==> config.mk <==
export PLATFORM = asap7
export DESIGN_NAME = store_merge_ram
export DESIGN_NICKNAME = d
export VERILOG_FILES = /design/src/rtl/store_pkg.sv /design/src/rtl/byte_lane_merge.sv /design/src/rtl/store_merge_ram.sv
export SDC_FILE = /design/constraint.sdc
export NUM_CORES = 1
export LEC_CHECK = 0
export CAP_MARGIN = 10
export CORE_MARGIN = 2.5
export CORE_UTILIZATION = 64
export CORNER = WC
export DETAILED_ROUTE_END_ITERATION = 7
export DONT_BUFFER_PORTS = 1
export GPL_ROUTABILITY_DRIVEN = 0
export PLACE_DENSITY_LB_ADDON = 0.1
export RECOVER_POWER = 100
export SYNTH_ARGS = -nofsm -noshare
export SYNTH_HDL_FRONTEND = slang
export SYNTH_SLANG_ARGS = --single-unit
==> constraint.sdc <==
# times in ps, capacitances in fF
create_clock -name i_clk -period 430 [get_ports i_clk]
set_clock_uncertainty 10 [all_clocks]
set_input_delay 64.5 -clock i_clk [delete_from_list [all_inputs] [get_ports i_clk]]
set_output_delay 64.5 -clock i_clk [all_outputs]
set_load 10 [all_outputs]
==> src/rtl/store_pkg.sv <==
// Shared encodings for the read-modify-write store path.
// Store sizes, FSM state type and the legality rule.
package store_pkg;

  typedef enum logic [1:0] {
    SZ_BYTE = 2'b00,
    SZ_HALF = 2'b01,
    SZ_WORD = 2'b10,
    SZ_ILL  = 2'b11
  } size_e;

  typedef enum logic [2:0] {
    IDLE,
    READ,
    MERGE,
    WRITE,
    ERR
  } state_e;

  function automatic logic is_legal(
    input logic [1:0] size,
    input logic [1:0] off
  );
    logic ok;
    ok = 1'b0;
    unique case (1'b1)
      size == SZ_BYTE: ok = 1'b1;
      size == SZ_HALF: ok = !off[0];
      size == SZ_WORD: ok = (off == 2'b00);
      default:         ok = 1'b0;
    endcase
    return ok;
  endfunction

endpackage

==> src/rtl/byte_lane_merge.sv <==
// Inserts a right-aligned store value into the addressed lanes
// of an existing word; untouched lanes keep the old data.
module byte_lane_merge
  import store_pkg::*;
(
  input  logic [31:0] old_word,
  input  logic [31:0] data,
  input  logic [1:0]  size,
  input  logic [1:0]  offset,
  output logic [31:0] merged
);

  always_comb begin
    merged = old_word;
    unique case (1'b1)
      size == SZ_BYTE:
        merged[{offset, 3'b000} +: 8] = data[7:0];
      size == SZ_HALF:
        merged[{offset[1], 4'b0000} +: 16] = data[15:0];
      size == SZ_WORD:
        merged = data;
      default:
        merged = old_word;
    endcase
  end

endmodule

==> src/rtl/store_merge_ram.sv <==
// Sub-word store unit over a word-only RAM: read, merge lanes,
// write back. Word stores skip the read; misaligned ones abort.
module store_merge_ram
  import store_pkg::*;
#(
  parameter int ADDR_W = 8
) (
  input  logic              i_clk,
  input  logic              i_rst_n,
  input  logic              i_store_req,
  input  logic [1:0]        i_store_size,
  input  logic [31:0]       i_addr,
  input  logic [31:0]       i_store_data,
  input  logic [31:0]       i_ram_rdata,
  output logic [ADDR_W-1:0] o_ram_addr,
  output logic              o_ram_we,
  output logic [31:0]       o_ram_wdata,
  output logic              o_busy,
  output logic              o_done,
  output logic              o_misaligned
);

  state_e state_q, state_d;

  logic [ADDR_W-1:0] addr_q;
  logic [1:0]        off_q;
  logic [1:0]        size_q;
  logic [31:0]       data_q;
  logic [31:0]       wdata_q;
  logic [31:0]       merged;
  logic              accept;

  // Byte-address bits above the RAM word range are don't-care.
  logic unused_addr_hi;
  assign unused_addr_hi = ^i_addr[31:ADDR_W+2];

  assign accept = (state_q == IDLE) && i_store_req;

  byte_lane_merge u_merge (
    .old_word (i_ram_rdata),
    .data     (data_q),
    .size     (size_q),
    .offset   (off_q),
    .merged   (merged)
  );

  always_comb begin
    state_d = state_q;
    unique case (state_q)
      IDLE: begin
        if (i_store_req) begin
          if (!is_legal(i_store_size, i_addr[1:0]))
            state_d = ERR;
          else if (i_store_size == SZ_WORD)
            state_d = WRITE;
          else
            state_d = READ;
        end
      end
      READ:    state_d = MERGE;
      MERGE:   state_d = WRITE;
      WRITE:   state_d = IDLE;
      ERR:     state_d = IDLE;
      default: state_d = IDLE;
    endcase
  end

  always_ff @(posedge i_clk or negedge i_rst_n) begin
    if (!i_rst_n) begin
      state_q <= IDLE;
      addr_q  <= '0;
      off_q   <= '0;
      size_q  <= '0;
      data_q  <= '0;
      wdata_q <= '0;
    end else begin
      state_q <= state_d;
      if (accept) begin
        addr_q  <= i_addr[ADDR_W+1:2];
        off_q   <= i_addr[1:0];
        size_q  <= i_store_size;
        data_q  <= i_store_data;
        // A word store writes its data as-is.
        wdata_q <= i_store_data;
      end else if (state_q == MERGE) begin
        wdata_q <= merged;
      end
    end
  end

  assign o_busy       = (state_q != IDLE);
  assign o_done       = (state_q == WRITE);
  assign o_ram_we     = (state_q == WRITE);
  assign o_misaligned = (state_q == ERR);
  assign o_ram_addr   = addr_q;
  assign o_ram_wdata  = o_ram_we ? wdata_q : 32'h0;

endmodule

==> impl_metrics.env, run 1 <==
export IMPL_start_util_pct=66.9
export IMPL_first_pass_iters=4
export IMPL_core_region_area_um2=103
export IMPL_grt_max_degree=43
export IMPL_hold_path_class="in -> reg"
export IMPL_fmax_mhz=2060
export IMPL_worstMarginPinSlew_ps=287
export IMPL_cp_end_kind="primary output"
export IMPL_ant_nets=0
export IMPL_worst_path_dominant_cell_family="buffers and inverters"
export IMPL_syn_avg_cell_area_um2=0.145
export IMPL_hp_start="i_store_data[7]"
export IMPL_layout_commonest_cell="BUFx2"
export IMPL_syn_inst=476
export IMPL_period_needed_ps=486
export IMPL_async_flop_share_pct=100
export IMPL_track_usage_pct=9.74
export IMPL_yosys_warnings=1
export IMPL_cts_root_buf="BUFx2"
export IMPL_synth_area_leaders="DFFASRHQNx1, NOR2x1, OA21x2"
export IMPL_htree_num_levels=3
export IMPL_utilization_pct=87.1
export IMPL_cts_sinks=79
export IMPL_finalSetupViolCount=83
export IMPL_synth_area_um2=68.9
export IMPL_slew_viol_final=0
export IMPL_vias_per_cell=7.27
export IMPL_regArea_um2=29.9
export IMPL_vias=5769
export IMPL_crit_path_start_kind="register"
export IMPL_grt_pass1_wl_um=2900
export IMPL_yosys_area_share_simple_pct=19.2
export IMPL_r2r_start="state_q[2]$_DFFE_PN0P_"
export IMPL_multiInputGateArea_um2=33.6
export IMPL_reg2reg_to="data_q[30]$_DFFE_PN0P_"
export IMPL_setup_worst_path_class="reg -> out"
export IMPL_timing_reg2reg_setup_slack_ps=-24
export IMPL_io_pins=145
export IMPL_fin_crit_sh_pct=113
export IMPL_post_dp_hpwl_um=1350
export IMPL_maxCapViolations=0
export IMPL_yosysUniqueCellTypes=30
export IMPL_rsz0062_at_grt="yes"
export IMPL_grt_pass1_vias=5271
export IMPL_cp_depth=5
export IMPL_syn_to_final_growth_pct=30.2
export IMPL_drive_gt1_share_pct=43.4
export IMPL_path_buf_inv=3
export IMPL_synth_comb_area_leader="compound AO/OA/AOI/OAI gates"
export IMPL_wl_um=1960
export IMPL_synth_compound_area_share_pct=28.9
export IMPL_path_cells="INVx1 -> OR3x2 -> BUFx6f -> NOR2x1 -> BUFx5"
export IMPL_slowest_stage="DFFASRHQNx1"
export IMPL_whs_path_depth=3
export IMPL_synth_adder_area_share_pct=0
export IMPL_power_density_nw_per_um2=14300
export IMPL_nets=815
export IMPL_rows=37
export IMPL_final_cell_mix="BUFx2, DFFASRHQNx1, TIEHIx1"
export IMPL_dieArea_um2=237
export IMPL_timing_slew_headroom_pct=10.2
export IMPL_synth_top_cell_area_share_pct=43.4
export IMPL_crit_required_ps=356
export IMPL_clockBufferDepth=2
export IMPL_pre_cts_ws_ps=24.6
export IMPL_setup_ws_ps=-56.3
export IMPL_violations="negative setup slack"
export IMPL_die_w_um=15.4
export IMPL_clk_pin_slew_worst_paths_ps=60
export IMPL_ys_flop_type="DFFASRHQNx1"
export IMPL_hold_viol_final=0
export IMPL_crit_path_max_incr_delay_ps=100
export IMPL_vdd_drop_max_v=0.00737
export IMPL_synth_xor_area_share_pct=0
export IMPL_route_detailed_drc=0
export IMPL_yosys_area_top_type="DFFASRHQNx1"
export IMPL_overflow=0
export IMPL_synth_seq_area_share_pct=43.4
export IMPL_wl_per_cell_um=2.47
export IMPL_leakage_uw=0.977
export IMPL_clk_latency_ps=99
export IMPL_outcome="finished, violations left"
export IMPL_rr_worst_depth=8
export IMPL_critical_path_arrival_ps=412
export IMPL_drt_iter0_markers=189
export IMPL_fp_dieH_um=15.4
export IMPL_diodes=0
export IMPL_fillers=413
export IMPL_whs_endpoint="data_q[7]$_DFFE_PN0P_"
export IMPL_path_max_fanout=13
export IMPL_port_buffers=0
export IMPL_cts_tree="done"
export IMPL_hold_worst_slack_ps=6.56
export IMPL_yosys_register_bits=79
export IMPL_cts_buffers=9
## through the flow
step	area (um2)	power (uW)	std cells	setup TNS, ps
finish	89.8	1280	793	-2205
global route	89.8	1320	793	-3723
CTS	87.7	1250	771	-1715
detailed placement	77.5	1110	645	0
global placement	77.5	1100	645	0
floorplan	72.6	1000	554	-615
## synth_stat cells, types with 9 or more instances
library cell,count
DFFASRHQNx1,79
NOR2x1,75
AOI21x1,20
NAND2x1,19
INVx1,46
BUFx2,20
AND3x1,11
OR3x1,18
AND2x2,21
AO21x1,38
BUFx3,9
OA21x2,45
AOI221x1,16
OA222x2,16
## worst max-delay path by stage
stage / start / to / slack [ps]
finish: state_q[2]$_DFFE_PN0P_ / o_ram_wdata[3] / -56
global route: state_q[2]$_DFFE_PN0P_ / o_ram_wdata[3] / -74
CTS: state_q[2]$_DFFE_PN0P_ / o_ram_wdata[3] / -56
detailed placement: state_q[0]$_DFFE_PN0P_ / wdata_q[22]$_DFFE_PN0P_ / 25
global placement: size_q[1]$_DFFE_PN0P_ / wdata_q[1]$_DFFE_PN0P_ / 29
floorplan: state_q[1]$_DFFE_PN0P_ / o_ram_wdata[10] / -23
## logic make-up (layout without fill, tap and decap cells)
kind of cell	Yosys count	count (layout)
simple gates	150	150
flops	79	79
compound gates	162	162
buf+inv	84	249
other cells	1	79
## worst min-delay path, delay by kind of cell
kind                   cells  cell delay [ps]
buffers and inverters      2               52
AOI/OAI and AO/OA          1               30
## where the power goes
| part | total [uW] | switching [uW] | internal [uW] | leakage, uW |
|---|---|---|---|---|
| combinational | 803 | 442 | 360 | 0.759 |
| sequential | 382 | 82.1 | 300 | 0.195 |
| clock | 98.8 | 57.4 | 41.4 | 0.0233 |
## area by class of cell
cell class | count | share of cell area (%)
clock buffers | 14 | 1.51
clock inverters | 2 | 0.162
inverters | 47 | 2.68
multi-input cells | 312 | 37.4
flip-flops and latches | 79 | 33.4
well taps | 74 | 2.40
tie cells | 79 | 3.85
repair buffers | 186 | 18.7
## registers in the layout (all words and copies together) (netlist names)
signal      cells
size_q          2
off_q           2
o_ram_addr      8
wdata_q        32
state_q         3
data_q         32
## routing by layer
metal / share of wire, % / track usage (%) / vias to the layer above / wire length [um]
M2: 29 / 20.5 / 3038 / 571
M3: 48 / 18.8 / 588 / 943
M4: 16 / 4.02 / 99 / 314
M6: 0.051 / 0 / 0 / 1
M5: 6.7 / 4.44 / 2 / 131
M7: 0 / 0 / - / 0
M1: - / - / 2042 / -
## timing repair
action	4_1_cts	5_1_grt
hold buffers	106	15
endpoints found under the setup margin	36	72
endpoints found under the hold margin	157	15
setup buffers	3	6
gates cloned	1	1
pin swaps	0	1
Power figures use the tool's default switching activity.
==> run 2, diff against run 1 <==
--- a/config.mk
+++ b/config.mk
@@ -6,8 +6,10 @@
 export NUM_CORES = 1
 export LEC_CHECK = 0
 export CAP_MARGIN = 10
+export CELL_PAD_IN_SITES_DETAIL_PLACEMENT = 2
+export CELL_PAD_IN_SITES_GLOBAL_PLACEMENT = 2
 export CORE_MARGIN = 2.5
-export CORE_UTILIZATION = 64
+export CORE_UTILIZATION = 41
 export CORNER = WC
 export DETAILED_ROUTE_END_ITERATION = 7
 export DONT_BUFFER_PORTS = 1
==> impl_metrics.env, run 2 (synthesized netlist as in run 1, its figures left out) <==
export IMPL_startpoint="state_q[2]$_DFFE_PN0P_"
export IMPL_maxCapViolations=0
export IMPL_crit_required_ps=356
export IMPL_path_max_fanout=9
export IMPL_vias=5496
export IMPL_leakage_uw=0.941
export IMPL_dieArea_um2=323
export IMPL_whs_path_depth=3
export IMPL_pre_cts_ws_ps=10.8
export IMPL_grt_pass1_wl_um=3240
export IMPL_track_usage_pct=8.10
export IMPL_post_dp_hpwl_um=1520
export IMPL_syn_to_final_growth_pct=27.6
export IMPL_hold_viol_final=0
export IMPL_crit_path_start_kind="register"
export IMPL_fillers=1113
export IMPL_clk_latency_ps=97
export IMPL_nets=775
export IMPL_crit_path_frequent_cell="BUFx6f"
export IMPL_clockBufferDepth=2
export IMPL_route_detailed_drc=0
export IMPL_fin_area_um2=88.0
export IMPL_hp_start="i_addr[9]"
export IMPL_outcome="finished, violations left"
export IMPL_violations="max-slew violations, negative setup slack"
export IMPL_layout_commonest_cell="BUFx2"
export IMPL_r2r_start="state_q[0]$_DFFE_PN0P_"
export IMPL_fp_dieH_um=18.0
export IMPL_setup_ws_ps=-50.9
export IMPL_cp_depth=5
export IMPL_cts_tree="done"
export IMPL_clk_pin_slew_worst_paths_ps=41
export IMPL_ant_nets=0
export IMPL_timing_reg2reg_setup_slack_ps=2
export IMPL_finalSetupViolCount=34
export IMPL_port_buffers=0
export IMPL_start_util_pct=42.1
export IMPL_crit_path_max_incr_delay_ps=94
export IMPL_path_buf_inv=3
export IMPL_setup_worst_path_class="reg -> out"
export IMPL_drive_gt1_share_pct=40.9
export IMPL_final_cell_mix="BUFx2, DFFASRHQNx1, TIEHIx1"
export IMPL_hold_path_class="in -> reg"
export IMPL_fmax_mhz=2080
export IMPL_dpl_instance_area_um2=78.1
export IMPL_rsz0062_at_grt="yes"
export IMPL_vdd_drop_max_v=0.00359
export IMPL_critical_path_arrival_ps=406
export IMPL_cts_root_buf="BUFx4"
export IMPL_wl_per_cell_um=2.84
export IMPL_first_pass_iters=4
export IMPL_overflow=0
export IMPL_die_w_um=18.0
export IMPL_wl_um=2200
export IMPL_rr_worst_depth=7
export IMPL_worst_path_dominant_cell_family="buffers and inverters"
export IMPL_power_uw=1300
export IMPL_cp_end_kind="primary output"
export IMPL_grt_pass1_vias=5508
export IMPL_whs_endpoint="o_ram_addr[7]$_DFFE_PN0P_"
export IMPL_core_region_area_um2=164
export IMPL_io_pins=145
export IMPL_hold_worst_slack_ps=6.86
export IMPL_rows=47
export IMPL_fin_crit_sh_pct=112
export IMPL_drt_iter0_markers=92
export IMPL_diodes=0
export IMPL_htree_num_levels=3
export IMPL_cts_sinks=79
export IMPL_period_needed_ps=481
export IMPL_slew_viol_final=80
export IMPL_cts_buffers=9
export IMPL_worstMarginPinSlew_ps=557
export IMPL_power_density_nw_per_um2=14800
export IMPL_timing_slew_headroom_pct=-74.1
export IMPL_grt_max_degree=80
export IMPL_path_cells="INVx1 -> OR3x2 -> BUFx6f -> NOR2x1 -> BUFx6f"
export IMPL_reg2reg_to="data_q[1]$_DFFE_PN0P_"
export IMPL_slowest_stage="DFFASRHQNx1"
export IMPL_vias_per_cell=7.11
-- run 2: changes by cell type in the layout (fill, tap and decap cells not counted), moves of 2 or more --
| cell | delta |
|---|---|
| NOR2x2 | +5 |
| BUFx8 | +3 |
| NOR2x1 | -5 |
| BUFx2 | -46 |
| BUFx4 | +9 |
| BUFx6f | +3 |
| BUFx5 | -4 |
| BUFx3 | -2 |
| BUFx10 | -3 |
-- run 2: cell type report --
| class | instances | area (um2) | share of cell area, % |
|---|---|---|---|
| clock buffer | 15 | 2.00 | 2.27 |
| tap | 94 | 2.74 | 3.12 |
| timing repair buffer | 146 | 13.5 | 15.3 |
| sequential | 79 | 29.9 | 34.0 |
| inverter | 47 | 2.41 | 2.73 |
| tie | 79 | 3.46 | 3.93 |
| multi-input combinational | 312 | 33.9 | 38.5 |
| clock inverter | 1 | 0.0729 | 0.0829 |
-- run 2: timing repair --
action / 4_1_cts / 5_1_grt
hold buffers: 84 / 3
pin swaps: 1 / 2
endpoints found under the setup margin: 36 / 70
cloned: 1 / 0
endpoints found under the hold margin: 153 / 7
setup buffers: 3 / 1
-- run 2: power by group --
part           internal (uW)  switching, uW
registers                301           87.1
logic                    343            441
clock network           68.2           60.7
total                    712            589
-- run 2: per-stage QoR --
stage,setup TNS [ps],utilization (%),cells
3_3_place_gp,0,47.7,665
6_report,-1488,53.7,773
3_5_place_dp,0,47.7,665
4_1_cts,-1460,53.6,769
5_1_grt,-2289,53.7,773
2_1_floorplan,-615,-,554
-- run 2: metal layers --
metal  wire length (um)  global-route usage [%]  vias up
M1                    -                       -     1962
M2                  730                    15.6     3109
M3                 1090                    16.4      330
M4                  250                    4.24       93
M5                  133                    3.36        2
M6                    0                       0        0
M7                    0                       0        -
-- run 2: worst max-delay path by stage --
stage / endpoint / slack [ps]
after floorplan: o_ram_wdata[10] / -23
after global placement: wdata_q[1]$_DFFE_PN0P_ / 15
after detailed placement: wdata_q[1]$_DFFE_PN0P_ / 11
after CTS: o_ram_wdata[18] / -47
after global routing: o_ram_wdata[30] / -69
final: o_ram_wdata[1] / -51
-- run 2: worst min-delay path: stages --
cell and delay (ps):
BUFx2 23, AND2x2 28, AO21x1 27
